<file path="config.mk">
export PLATFORM = ihp-sg13g2
export DESIGN_NAME = pwm_motor_ctrl
export DESIGN_NICKNAME = d
export VERILOG_FILES = /design/src/rtl/pwm_motor_ctrl.sv
export SDC_FILE = /design/constraint.sdc
export NUM_CORES = 1
export LEC_CHECK = 0
export BUFFER_PORTS_ARGS = -buffer_cell sg13g2_buf_2
export CAP_MARGIN = 20
export CORE_ASPECT_RATIO = 1.5
export CORE_MARGIN = 22
export CORE_UTILIZATION = 35
export CTS_BUF_LIST = sg13g2_buf_16
export CTS_CLUSTER_SIZE = 5
export DETAILED_ROUTE_END_ITERATION = 8
export PLACE_DENSITY_LB_ADDON = 0.08
export REMOVE_ABC_BUFFERS = 1
export SLEW_MARGIN = 25
export SYNTH_ARGS = -nofsm -noshare
export SYNTH_HDL_FRONTEND = slang
export SYNTH_SLANG_ARGS = --single-unit
</file>
<file path="constraint.sdc">
create_clock -name clk -period 2.5 [get_ports clk]
set_input_delay 0.125 -clock clk [delete_from_list [all_inputs] [get_ports clk]]
set_output_delay 0.125 -clock clk [all_outputs]
set_load 0.01 [all_outputs]
</file>
<file path="src/rtl/pwm_motor_ctrl.sv">
// Multi-channel PWM motor controller with per-channel duty ramping and safe direction reversal.
// All channels share one period counter, so every PWM edge stays in phase.
module pwm_motor_ctrl #(
   parameter int unsigned CH        = 2,
   parameter int unsigned CW        = 16,
   parameter int unsigned PERIOD    = 55555,
   parameter int unsigned DW        = 8,
   parameter int unsigned DUTY_MAX  = 100,
   parameter int unsigned RAMP_STEP = 1
) (
   input  logic             clk,
   input  logic             n_rst,
   input  logic [CH-1:0]    en,
   input  logic [CH-1:0]    dir,
   input  logic [CH*DW-1:0] duty,
   output logic [CH-1:0]    pwm_out,
   output logic [CH-1:0]    dir_out,
   output logic [CH-1:0]    motor_en,
   output logic [CH-1:0]    at_target,
   output logic             period_tick
);

   localparam int unsigned STEP   = PERIOD / DUTY_MAX;
   localparam int unsigned RS_CL  = (RAMP_STEP > DUTY_MAX) ? DUTY_MAX : RAMP_STEP;
   localparam logic [CW-1:0] LAST   = CW'(PERIOD - 1);
   localparam logic [CW-1:0] STEP_W = CW'(STEP);
   localparam logic [DW-1:0] DMAX   = DW'(DUTY_MAX);
   localparam logic [DW-1:0] RS     = DW'(RS_CL);

   typedef enum logic [1:0] {S_OFF, S_RUN, S_REV} state_e;

   logic [CW-1:0] cnt_q, cnt_d;
   logic          tick_q;
   logic          boundary_c;
   state_e        state_q [CH];
   state_e        state_d [CH];
   logic [DW-1:0] cur_q [CH];
   logic [DW-1:0] cur_d [CH];
   logic [DW-1:0] tgt_q [CH];
   logic [DW-1:0] tgt_d [CH];
   logic [CH-1:0] dir_q, dir_d, pwm_q, pwm_d, men_q, men_d, att_q, att_d;
   logic [DW-1:0] duty_c, clamp_c;
   logic [CW-1:0] cmp_c;

   // Step cur toward tgt by at most RS; the step is capped by the distance, so no overshoot.
   function automatic logic [DW-1:0] ramp_to(input logic [DW-1:0] cur, input logic [DW-1:0] tgt);
      logic [DW-1:0] diff;
      if (cur < tgt) begin
         diff    = tgt - cur;
         ramp_to = cur + ((diff < RS) ? diff : RS);
      end else begin
         diff    = cur - tgt;
         ramp_to = cur - ((diff < RS) ? diff : RS);
      end
   endfunction

   always_comb begin
      boundary_c = (cnt_q == LAST);
      cnt_d      = boundary_c ? '0 : cnt_q + CW'(1);
   end

   // Per-channel state machine; en low overrides everything, duty only matters at boundaries.
   always_comb begin
      dir_d   = dir_q;
      pwm_d   = '0;
      duty_c  = '0;
      clamp_c = '0;
      cmp_c   = '0;
      for (int i = 0; i < CH; i++) begin
         state_d[i] = state_q[i];
         cur_d[i]   = cur_q[i];
         duty_c     = duty[i*DW +: DW];
         clamp_c    = (duty_c > DMAX) ? DMAX : duty_c;
         tgt_d[i]   = boundary_c ? clamp_c : tgt_q[i];
         if (!en[i]) begin
            state_d[i] = S_OFF;
            cur_d[i]   = '0;
         end else begin
            case (state_q[i])
               S_OFF: begin
                  dir_d[i]   = dir[i];
                  state_d[i] = S_RUN;
               end
               S_RUN: begin
                  if (dir[i] != dir_q[i]) state_d[i] = S_REV;
                  else if (boundary_c)    cur_d[i]   = ramp_to(cur_q[i], clamp_c);
               end
               S_REV: begin
                  if (boundary_c) begin
                     if (cur_q[i] == '0) begin
                        dir_d[i]   = dir[i];
                        state_d[i] = S_RUN;
                     end else begin
                        cur_d[i] = ramp_to(cur_q[i], '0);
                     end
                  end
               end
               default: state_d[i] = S_OFF;
            endcase
         end
         // DUTY_MAX*STEP <= PERIOD < 2^CW, so the product fits in CW bits.
         cmp_c    = CW'(cur_q[i]) * STEP_W;
         pwm_d[i] = en[i] && (state_q[i] != S_OFF) && (cnt_q < cmp_c);
      end
   end

   always_comb begin
      men_d = '0;
      att_d = '0;
      for (int i = 0; i < CH; i++) begin
         men_d[i] = (state_d[i] != S_OFF);
         att_d[i] = (state_d[i] == S_RUN) && (cur_d[i] == tgt_d[i]);
      end
   end

   always_ff @(posedge clk or negedge n_rst) begin
      if (!n_rst) begin
         cnt_q  <= '0;
         tick_q <= 1'b0;
         dir_q  <= '0;
         pwm_q  <= '0;
         men_q  <= '0;
         att_q  <= '0;
         for (int i = 0; i < CH; i++) begin
            state_q[i] <= S_OFF;
            cur_q[i]   <= '0;
            tgt_q[i]   <= '0;
         end
      end else begin
         cnt_q  <= cnt_d;
         tick_q <= boundary_c;
         dir_q  <= dir_d;
         pwm_q  <= pwm_d;
         men_q  <= men_d;
         att_q  <= att_d;
         for (int i = 0; i < CH; i++) begin
            state_q[i] <= state_d[i];
            cur_q[i]   <= cur_d[i];
            tgt_q[i]   <= tgt_d[i];
         end
      end
   end

   assign pwm_out     = pwm_q;
   assign dir_out     = dir_q;
   assign motor_en    = men_q;
   assign at_target   = att_q;
   assign period_tick = tick_q;

endmodule
</file>
# --- Yosys cells after proc, flatten, opt, wreduce, memory -nomap -nowiden ---
# Cells that the tools add are included.
op_classes:
  mux: 41
  magnitude_cmp: 12
  reduce_logical: 18
  n_addsub: 11
  multipliers: 2
  n_eq_ne: 15
ops:
  columns: ["cell", "count"]
  rows:
  - ["$mux 8", 22]
  - ["$sub 8x8->8", 8]
  - ["$lt 8x1->1 const B", 6]
  - ["$lt 16x16->1", 2]
  - ["$mul 8x10->16 const B", 2]
  - ["$pmux 8 s2", 2]
  - ["$add 16x1->16 const B", 1]
  - ["$add 8x8->8", 2]
  - ["$eq 16x16->1 const B", 1]
  - ["$eq 8x8->1", 2]
  - ["$gt 8x7->1 const B", 2]
  - ["$logic_not 8->1", 2]
  - ["$lt 8x8->1", 2]
  - ["$mux 16", 1]
  - ["$mux 2", 8]
  - ["$pmux 2 s3", 2]
  - ["$reduce_bool 2->1", 6]
  - ["$eq 2x1->1 const B", 4]
  - ["$ne 2x2->1 const B", 4]
  - ["$reduce_and 4->1", 2]
  - ["$logic_and 1x1->1", 6]
  - ["$eq 2x2->1 const B", 2]
  - ["$logic_not 2->1", 2]
  - ["$mux 1", 4]
  - ["2 further kinds", 4]
word_totals:
  wordCells: 112
  regBits: 61

# --- Depth between registers and ports, before layout ---
# Gate-level depths: netlist of run 1.
depth:
  ltp_word: 13
  mapped_depth: 20
  mapped_depth_nobuf: 16

# --- Least setup slack after synthesis of run 1 ---
# No wires, ideal clock.
synth_path:
  kind: "reg-to-reg"
  start: "register cur_q[3] (netlist name)"
  end: "register pwm_q[1], in the netlist pwm_out[1]"
  path_stages_with_launch: 21
  n_path_buf: 4
  path_slack_ns: 0.091
  setup_time_ns: 0.120
  arrival_ns: 2.289
  synth_period_minus_slack_ns: 2.409
  t_required_ns: 2.380
  cell_sequence: "dfrbpq_1 buf_16 and2_2 buf_8 o21ai_1 nor2_2 xnor2_1 xor2_1 nor4_2 a221oi_1 buf_4 o21ai_1 xnor2_1 a221oi_1 a22oi_1 buf_4 o21ai_1 o21ai_1 a221oi_1 nand4_1 nand3_1"
synth_via:
  elab_chain_len: 3
synth_lines:
  columns: ["element", "line_no", "source"]
  rows:
  - ["start: declaration", "37", "logic [DW-1:0] cur_q [CH];"]
  - ["start signal: indexed assignment", "138", "cur_q[i] <= cur_d[i];"]
  - ["$mul 8x10->16", "102", "cmp_c = CW'(cur_q[i]) * STEP_W;"]
  - ["$lt 16x16->1", "103", "pwm_d[i] = en[i] && (state_q[i] != S_OFF) && (cnt_q < cmp_c);"]
  - ["$logic_and 1x1->1", "103", null]
  - ["net pwm_d[1]", "41", "logic [CH-1:0] dir_q, dir_d, pwm_q, pwm_d, men_q, men_d, att_q, att_d;"]
  - ["end signal: assignment", "133", "pwm_q <= pwm_d;"]
  - ["end: declaration", "41", null]
# The timed path passes the listed nets, and every way through them passes these cells.
# A chain may end at the register's enable or synchronous reset.

# --- Final worst setup path of run 1 ---
layout_path:
  start: "register cur_q[6] (netlist name)"
  end: "register pwm_q[1], in the netlist pwm_out[1]"
# Same word-level chain as after synthesis.

==> impl_metrics.env, run 1 <==
export IMPL_rsz0062_at_grt="true"
export IMPL_dp_slack_ns=-0.1424
export IMPL_metal4_usage=0.005577
export IMPL_core_area_um2=38290
export IMPL_clk_latency_ns=0.22
export IMPL_metal4_length_um=1735
export IMPL_cts_tree="done"
export IMPL_globalRoutemetal3Util=0.09618
export IMPL_period_share=0.9967
export IMPL_metal2_usage=0.2284
export IMPL_clockRootBuffer="buf_16"
export IMPL_p_per_area_nw_per_um2=174.3
export IMPL_overflow=0
export IMPL_dpl_hpwl_um=28540
export IMPL_ant_nets=0
export IMPL_cts_buffers=17
export IMPL_ys_flop_type="dfrbpq_1"
export IMPL_synth_avg_cell_area_um2=12.36
export IMPL_nNetsFinal=1402
export IMPL_metal3_wirelength_um=12050
export IMPL_ys_top_cells_by_area="dfrbpq_1 22%, xnor2_1 9.8%, o21ai_1 7.4%"
export IMPL_total_leakage_power_nw=1417
export IMPL_seq_area_frac_synth=0.2189
export IMPL_status="finished, violations left"
export IMPL_synth_cell_types=41
export IMPL_worstPathArrival_ns=2.58
export IMPL_crit_path_frequent_cell="o21ai_1"
export IMPL_die_area_um2=58670
export IMPL_design_area_um2=16660
export IMPL_wl_um=34600
export IMPL_yosys_area_top_type="dfrbpq_1"
export IMPL_cts_hold_buf=0
export IMPL_placed_area_um2=15210
export IMPL_maxCapViolCount=0
export IMPL_hp_class="in -> reg"
export IMPL_port_buffers=30
export IMPL_num_fill_cells=2534
export IMPL_slew_violations=0
export IMPL_taps=0
export IMPL_wire_per_inst_um=25.05
export IMPL_grt_pass1_wl_um=53630
export IMPL_period_needed_ns=2.492
export IMPL_violations="fanout limit"
export IMPL_max_clock_freq_mhz=401.3
export IMPL_worst_setup_path_end_kind="flop"
export IMPL_n_antenna_cell=0
export IMPL_worstSetupPathType="reg -> reg"
export IMPL_fin_hold_ws_ns=0.09200
export IMPL_yosysWarnings=1
export IMPL_drv_fanout=1
export IMPL_hold_viol=0
export IMPL_drt_iter0_markers=517
export IMPL_crit_chain="nand2b_2 -> o21ai_1 -> o21ai_1 -> o21ai_1 -> xor2_1 -> nor4_2 -> a221oi_1 -> buf_1 -> or2_1 -> o21ai_1 -> a22oi_1 -> a22oi_1 -> buf_2 -> o21ai_1 -> o21ai_1 -> a221oi_1 -> nand4_1 -> nand3_1"
export IMPL_crit_path_max_incr_delay_ns=0.23
export IMPL_clock_skew_ns=0.01566
export IMPL_ios=31
export IMPL_worstSetupStartpointType="flop"
export IMPL_postLayoutSetupSlackWorst_ns=0.008216
export IMPL_firstDrtPassIters=5
export IMPL_die_w_um=205.2
export IMPL_cts_sinks=61
export IMPL_relSlewSlack=0.8581
export IMPL_wl_metal2_um=20820
export IMPL_clk_pin_slew_worst_paths_ns=0.02
export IMPL_antenna_found_initial=0
export IMPL_yosysTopAreaCellShare=0.2189
export IMPL_cts_htree_levels=4
export IMPL_vias=8512
export IMPL_critical_path_max_fanout=8
export IMPL_globalplace_congestion=0.4878
export IMPL_ctsLongestPathBuffers=2
export IMPL_drc=0
export IMPL_required_ns=2.59
export IMPL_floorplan_initialDensity=0.3565
export IMPL_die_h_um=285.9
export IMPL_syn_area_um2=13650
export IMPL_grt_max_degree=17
export IMPL_rows=63
export IMPL_drive_gt1_frac=0.1332
export IMPL_grt_busiest_layer="Metal2"
export IMPL_syn_to_final_growth_pct=22.05
export IMPL_setup_viol=0
export IMPL_cpMaxStageDelayCell="dfrbpq_2"
export IMPL_postSynthCellCount=1104
export IMPL_worst_pin_slew_ns=0.3557
export IMPL_grt_pass1_vias=8143
export IMPL_peakVddDrop_mv=20.98
export IMPL_vias_per_cell=6.164
export IMPL_grt_use_total=0.07852
export IMPL_ys_ff_latch=61
cells in the mapped netlist (all sizes together), types with 32 or more instances:
master  count
xnor2      92
nor3       36
inv        44
nand3      47
a21oi      98
a22oi      32
buf        98
nand2      89
nor2      102
nand2b     36
dfrbpq     61
o21ai     111
a21o       35
path summary, 6_finish.rpt:
path / start / end / slack [ns] / cells past startpoint
min in group asynchronous: n_rst / tgt_q[0]$_DFF_PN0_ / 0.13 / 1
max reg2reg: cur_q[6]$_DFF_PN0_ / pwm_out[1]$_DFF_PN0_ / 0.008 / 18
max: cur_q[6]$_DFF_PN0_ / pwm_out[1]$_DFF_PN0_ / 0.008 / 18
min: en[0] / state_q[2]$_DFF_PN0_ / 0.09 / 2
min reg2reg: tgt_q[15]$_DFF_PN0_ / tgt_q[15]$_DFF_PN0_ / 0.28 / 1
max in group asynchronous: n_rst / cur_q[11]$_DFF_PN0_ / 1.60 / 4
flip-flops by register name, indices dropped and copies added (netlist names):
signal and cells:
cur_q 16, state_q 4, cnt_q 16, pwm_out 2, period_tick 1, tgt_q 16
motor_en 2, dir_out 2, at_target 2
worst max-delay path: cells and delay by family, from the launching register on:
family | cells | cell delay (ns)
compound gates | 10 | 1.13
simple gates | 5 | 0.54
xor+xnor | 1 | 0.18
buf+inv | 2 | 0.29
flops | 1 | 0.23
power breakdown:
part | internal [mW] | switching, mW
Combinational | 0.0694 | 0.115
Sequential | 1.33 | 0.0191
Clock | 0.982 | 0.390
Total | 2.38 | 0.524
layout make-up:
class	count	area [µm²]	area share
multi-input combinational	901	9509	0.5708
clock buffer	17	771.1	0.04629
clock inverter	3	16.33	0.0009802
sequential	61	3008	0.1806
timing repair buffer	355	3106	0.1865
inverter	44	248.6	0.01492
metal layers:
layer,part of all wire,vias up
Metal1,-,4422
Metal3,0.35,215
Metal5,0.000058,-
Metal2,0.60,3873
Metal4,0.050,2
kinds of logic (layout without fill, tap and decap cells):
logic type      count (synthesis)  after routing  synth area share
mux                            30             30           0.04134
xor+xnor                      117            117            0.1244
flops                          61             61            0.2189
buf+inv                       142            419           0.09758
compound gates                301            301            0.2252
simple gates                  453            453            0.2925
timing repair:
action                                  in CTS  in global routing
gates resized for setup                     28                 55
setup buffers                               13                 29
endpoints found under the setup margin       3                  4
pin swaps                                   18                 56
through the flow:
step | utilization | TNS, ns | total power [mW] | cells
floorplan | - | -0.5313 | 1.452 | 1006
detailed placement | 0.3972 | -0.2364 | 1.540 | 1321
finish | 0.4351 | 0 | 2.904 | 1381
CTS | 0.4223 | 0 | 2.924 | 1354
global placement | 0.3972 | -0.2685 | 1.540 | 1321
global route | 0.4351 | -0.3945 | 2.986 | 1381
placed cells by master (no fill, tap or decap), types with 20 or more instances in the layout:
cell	count
inv_1	42
a22oi_1	32
nor2_1	94
xnor2_1	92
mux2_1	28
a21o_1	34
a221oi_1	25
buf_1	253
dfrbpq_1	50
nor2b_1	23
nand2b_1	31
a21oi_1	88
and2_1	22
nor3_1	30
xor2_1	25
nand2_1	88
nand3_1	47
or2_1	24
buf_8	20
buf_2	72
o21ai_1	111
Note: power is estimated with default switching activity, not from simulation.
==> run 2, diff against run 1 <==
--- a/config.mk
+++ b/config.mk
@@ -15,6 +15,7 @@
 export DETAILED_ROUTE_END_ITERATION = 8
 export PLACE_DENSITY_LB_ADDON = 0.08
 export REMOVE_ABC_BUFFERS = 1
+export SETUP_SLACK_MARGIN = 0.1
 export SLEW_MARGIN = 25
 export SYNTH_ARGS = -nofsm -noshare
 export SYNTH_HDL_FRONTEND = slang
==> run 2 against run 1 <==
Effect of this change:
- the run ends with fanout limit, setup timing unresolved
- combinational power is essentially flat
- die area is the same
- core utilization increased by 0.13 points
- total power hardly changed
- via count down 0.14%
- final area grew 0.29%
- critical path depth up 1
- non-clock buffer count increased by 2
- routed wire length increased by 0.26%
- clock skew hardly changed
- critical path type unchanged
- largest cell class unchanged
==> impl_metrics.env, run 2 (synthesized netlist as in run 1, its figures left out) <==
export IMPL_wire_per_inst_um=25.08
export IMPL_ant_nets=0
export IMPL_grt_max_degree=17
export IMPL_critical_path_max_fanout=8
export IMPL_firstDrtPassIters=6
export IMPL_clockRootBuffer="buf_16"
export IMPL_clk_pin_slew_worst_paths_ns=0.02
export IMPL_globalplace_congestion=0.4878
export IMPL_numPlacedInstances=1321
export IMPL_violations="fanout limit, setup timing"
export IMPL_port_buffers=30
export IMPL_maxCapViolCount=0
export IMPL_final_cell_mix="254 x buf_1, 111 x o21ai_1, 92 x xnor2_1"
export IMPL_mostFrequentLayoutCell="buf_1"
export IMPL_required_ns=2.59
export IMPL_fin_cells=1383
export IMPL_hold_viol=0
export IMPL_vias_per_cell=6.146
export IMPL_vias=8500
export IMPL_cts_buffers=17
export IMPL_clk_latency_ns=0.22
export IMPL_die_w_um=205.2
export IMPL_clock_skew_ns=0.01576
export IMPL_drv_fanout=1
export IMPL_worstHoldPathCells=2
export IMPL_dpl_hpwl_um=28540
export IMPL_max_clock_freq_mhz=396.7
export IMPL_utilization=0.4363
export IMPL_antenna_found_initial=0
export IMPL_peakVddDrop_mv=20.98
export IMPL_relSlewSlack=0.8584
export IMPL_drive_gt1_frac=0.1388
export IMPL_floorplan_initialDensity=0.3565
export IMPL_taps=0
export IMPL_ctsLongestPathBuffers=2
export IMPL_ios=31
export IMPL_hp_class="in -> reg"
export IMPL_setup_viol=2
export IMPL_worst_setup_path_end_kind="flop"
export IMPL_n_antenna_cell=0
export IMPL_total_leakage_power_nw=1418
export IMPL_worstPathArrival_ns=2.61
export IMPL_fin_hold_ws_ns=0.09218
export IMPL_cts_tree="done"
export IMPL_r2r_cells=19
export IMPL_syn_to_final_growth_pct=22.41
export IMPL_slew_violations=0
export IMPL_die_area_um2=58670
export IMPL_die_h_um=285.9
export IMPL_rsz0062_at_grt="true"
export IMPL_cts_sinks=61
export IMPL_dp_slack_ns=-0.1424
export IMPL_status="finished, violations left"
export IMPL_grt_pass1_wl_um=53960
export IMPL_worst_pin_slew_ns=0.3551
export IMPL_period_needed_ns=2.521
export IMPL_grt_use_total=0.07887
export IMPL_rows=63
export IMPL_period_share=1.008
export IMPL_postLayoutSetupSlackWorst_ns=-0.02107
export IMPL_reg2reg_slack_ns=-0.02
export IMPL_grt_pass1_vias=8186
export IMPL_cts_htree_levels=4
export IMPL_core_area_um2=38290
export IMPL_worstSetupStartpointType="flop"
export IMPL_p_per_area_nw_per_um2=173.9
export IMPL_wl_um=34690
export IMPL_drt_iter0_markers=527
export IMPL_power_mw=2.905
export IMPL_worstSetupPathType="reg -> reg"
export IMPL_drc=0
export IMPL_top_regs="cnt_q (16), cur_q (16), tgt_q (16)"
export IMPL_overflow=0
export IMPL_nNetsFinal=1404
-- run 2: worst paths after layout --
path,startpoint,end
worst max-delay path,cur_q[5]$_DFF_PN0_,pwm_out[1]$_DFF_PN0_
worst min-delay path,en[0],state_q[2]$_DFF_PN0_
worst max register to register,cur_q[5]$_DFF_PN0_,pwm_out[1]$_DFF_PN0_
worst min register to register,tgt_q[15]$_DFF_PN0_,tgt_q[15]$_DFF_PN0_
max in group asynchronous,n_rst,cur_q[11]$_DFF_PN0_
min in group asynchronous,n_rst,tgt_q[0]$_DFF_PN0_
-- run 2: final cells by class --
class | count | area (µm²)
fillers | 2516 | 21580
clock buffers | 17 | 771.1
inverters | 44 | 254.0
clock inverters | 3 | 16.33
multi-input cells | 901 | 9542
repair buffers | 357 | 3117
flip-flops and latches | 61 | 3008
-- run 2: power by group --
group	internal (mW)	switching (mW)
clock	0.982	0.390
sequential	1.33	0.0191
combinational	0.0697	0.116
-- run 2: critical path, stage by stage (launching register included) --
cell,delay (ns)
dfrbpq_2,0.24
buf_8,0.11
o21ai_1,0.12
a21oi_2,0.09
nor2_2,0.07
xnor2_1,0.12
xor2_1,0.17
nor4_2,0.06
a221oi_1,0.21
o21ai_1,0.12
buf_1,0.09
xnor2_1,0.09
a221oi_1,0.15
a22oi_1,0.08
buf_2,0.12
o21ai_1,0.11
o21ai_1,0.06
a221oi_1,0.18
nand4_1,0.15
nand3_1,0.05
-- run 2: through the flow --
| stage | instance area, µm² | setup TNS (ns) |
|---|---|---|
| after CTS | 16400 | 0 |
| after detailed placement | 15210 | -0.2364 |
| after global routing | 16710 | -0.4482 |
| after floorplan | 12560 | -0.5313 |
| final | 16710 | -0.02339 |
| after global placement | 15210 | -0.2685 |
-- run 2: repair_timing --
item	CTS	global route
setup buffers	29	13
setup endpoints to repair	4	5
pin swaps	39	47
gates resized for setup	46	46
hold buffers	0	0
-- run 2: metal layers --
metal / share of wire / wire, µm / vias up / global-route usage
Metal1: - / - / 4422 / -
Metal2: 0.61 / 21020 / 3873 / 0.2300
Metal3: 0.35 / 12030 / 203 / 0.09659
Metal4: 0.047 / 1635 / 2 / 0.005050
Metal5: 0.000058 / 2 / - / 0
==> run 3, diff against run 2 <==
--- a/config.mk
+++ b/config.mk
@@ -7,6 +7,8 @@
 export LEC_CHECK = 0
 export BUFFER_PORTS_ARGS = -buffer_cell sg13g2_buf_2
 export CAP_MARGIN = 20
+export CELL_PAD_IN_SITES_DETAIL_PLACEMENT = 1
+export CELL_PAD_IN_SITES_GLOBAL_PLACEMENT = 1
 export CORE_ASPECT_RATIO = 1.5
 export CORE_MARGIN = 22
 export CORE_UTILIZATION = 35
==> run 3 against run 2 <==
Effect of this change:
- the flow still finishes with violations (fanout limit, setup timing)
- worst hold slack gained 0.00074 ns
- count of clock-buffer cells in the layout stayed put
- die area stayed put
- non-clock buffer count up 43
- via count up 2.2%
- critical path type unchanged
- largest power group unchanged
==> impl_metrics.env, run 3 (synthesized netlist as in run 1, its figures left out) <==
export IMPL_status="finished, violations left"
export IMPL_violations="fanout limit, setup timing"
export IMPL_die_area_um2=58670
export IMPL_r2r_start="cur_q[6]$_DFF_PN0_"
export IMPL_top_regs="cnt_q (16), cur_q (16), tgt_q (16)"
export IMPL_clk_pin_slew_worst_paths_ns=0.02
export IMPL_placed_area_um2=15470
export IMPL_utilization=0.4438
export IMPL_drv_fanout=1
export IMPL_total_leakage_power_nw=1278
export IMPL_numPlacedInstances=1361
export IMPL_relSlewSlack=0.8632
export IMPL_power_mw=2.909
export IMPL_wl_um=37440
export IMPL_period_share=1.049
export IMPL_ant_nets=0
export IMPL_drc=0
export IMPL_core_area_um2=38290
export IMPL_worstSetupStartpointType="flop"
export IMPL_crit_family="compound AO/OA/AOI/OAI gates"
export IMPL_crit_path_frequent_cell="o21ai_1"
export IMPL_r2r_cells=18
export IMPL_clk_latency_ns=0.22
export IMPL_max_clock_freq_mhz=381.5
export IMPL_hold_viol=0
export IMPL_path_buf_inv=2
export IMPL_p_per_area_nw_per_um2=171.1
export IMPL_floorplan_initialDensity=0.3565
export IMPL_wire_per_inst_um=26.26
export IMPL_die_h_um=285.9
export IMPL_hp_class="in -> reg"
export IMPL_dp_slack_ns=-0.1949
export IMPL_grt_use_total=0.08553
export IMPL_num_fill_cells=2943
export IMPL_reg2reg_slack_ns=-0.12
export IMPL_cts_tree="done"
export IMPL_cts_sinks=61
export IMPL_crit_chain="buf_8 -> nand2b_2 -> o21ai_1 -> o21ai_1 -> o21ai_1 -> xor2_1 -> nor4_2 -> a221oi_1 -> o21ai_1 -> xnor2_1 -> a221oi_1 -> a22oi_1 -> buf_8 -> a21oi_2 -> nand2_1 -> a221oi_1 -> nand4_1 -> nand3_1"
export IMPL_setup_viol=2
export IMPL_cts_htree_levels=4
export IMPL_port_buffers=30
export IMPL_cpMaxStageDelayCell="a221oi_1"
export IMPL_setup_tns_final_ns=-0.1554
export IMPL_peakVddDrop_mv=10.18
export IMPL_globalplace_congestion=0.4844
export IMPL_drive_gt1_frac=0.1346
export IMPL_clock_skew_ns=0.01259
export IMPL_vias_per_cell=6.095
export IMPL_cts_buffers=17
export IMPL_grt_pass1_wl_um=58310
export IMPL_reg2reg_to="pwm_out[1]$_DFF_PN0_"
export IMPL_maxCapViolCount=0
export IMPL_rsz0062_at_grt="true"
export IMPL_slew_violations=0
export IMPL_grt_max_degree=17
export IMPL_postLayoutSetupSlackWorst_ns=-0.1215
export IMPL_overflow=0
export IMPL_worstSetupPathType="reg -> reg"
export IMPL_mostFrequentLayoutCell="buf_1"
export IMPL_fin_cells=1426
export IMPL_ctsLongestPathBuffers=2
export IMPL_min_delay_start="en[0]"
export IMPL_required_ns=2.59
export IMPL_worst_pin_slew_ns=0.3429
export IMPL_antenna_found_initial=0
export IMPL_n_antenna_cell=0
export IMPL_critical_path_max_fanout=8
export IMPL_clockRootBuffer="buf_16"
export IMPL_fin_hold_ws_ns=0.09292
export IMPL_wl_metal2_um=23480
export IMPL_design_area_um2=17000
export IMPL_crit_path_max_incr_delay_ns=0.22
export IMPL_vias=8691
export IMPL_final_cell_mix="292 x buf_1, 111 x o21ai_1, 92 x xnor2_1"
export IMPL_drt_iter0_markers=490
export IMPL_dpl_hpwl_um=30740
export IMPL_worstPathArrival_ns=2.71
export IMPL_ios=31
export IMPL_holdPathEnd="state_q[2]$_DFF_PN0_"
export IMPL_period_needed_ns=2.621
export IMPL_firstDrtPassIters=4
export IMPL_metal3_wirelength_um=12700
export IMPL_taps=0
export IMPL_worst_setup_path_end_kind="flop"
export IMPL_grt_pass1_vias=8692
export IMPL_syn_to_final_growth_pct=24.51
export IMPL_rows=63
export IMPL_worstHoldPathCells=2
export IMPL_metal4_length_um=1261
export IMPL_die_w_um=205.2
export IMPL_cts_hold_buf=0
export IMPL_nNetsFinal=1447
run 3: what timing repair did:
item	in CTS	in global routing
setup buffers	26	19
resized for setup	41	37
hold endpoints to repair	0	0
pin swaps	43	44
setup endpoints to repair	4	5
run 3: worst max-delay path by stage:
| stage | startpoint | to | slack (ns) | cells past startpoint |
|---|---|---|---|---|
| floorplan | cur_q[5]$_DFF_PN0_ | pwm_out[1]$_DFF_PN0_ | -0.40 | 16 |
| CTS | cur_q[7]$_DFF_PN0_ | pwm_out[1]$_DFF_PN0_ | -0.11 | 19 |
| finish | cur_q[6]$_DFF_PN0_ | pwm_out[1]$_DFF_PN0_ | -0.12 | 18 |
| global route | cur_q[7]$_DFF_PN0_ | pwm_out[1]$_DFF_PN0_ | -0.36 | 20 |
| global placement | cur_q[3]$_DFF_PN0_ | pwm_out[1]$_DFF_PN0_ | -0.12 | 19 |
| detailed placement | cur_q[3]$_DFF_PN0_ | pwm_out[1]$_DFF_PN0_ | -0.19 | 19 |
run 3: per-layer routing:
layer	global-route usage	up-vias	part of all wire
Metal4	0.002110	0	0.034
Metal2	0.2549	4016	0.63
Metal3	0.1030	166	0.34
Metal1	-	4509	-
Metal5	0	-	0
run 3: power breakdown:
group | total [mW] | switching, mW | internal, mW
registers | 1.35 | 0.0193 | 1.33
clock network | 1.37 | 0.389 | 0.982
logic | 0.191 | 0.121 | 0.0702
run 3: area by class of cell:
cell class,instances,area [µm²],area share
multi-input combinational,901,9542,0.5614
timing repair buffer,400,3409,0.2006
sequential,61,3005,0.1768
clock buffer,17,771.1,0.04537
inverter,44,252.2,0.01484
clock inverter,3,16.33,0.0009608
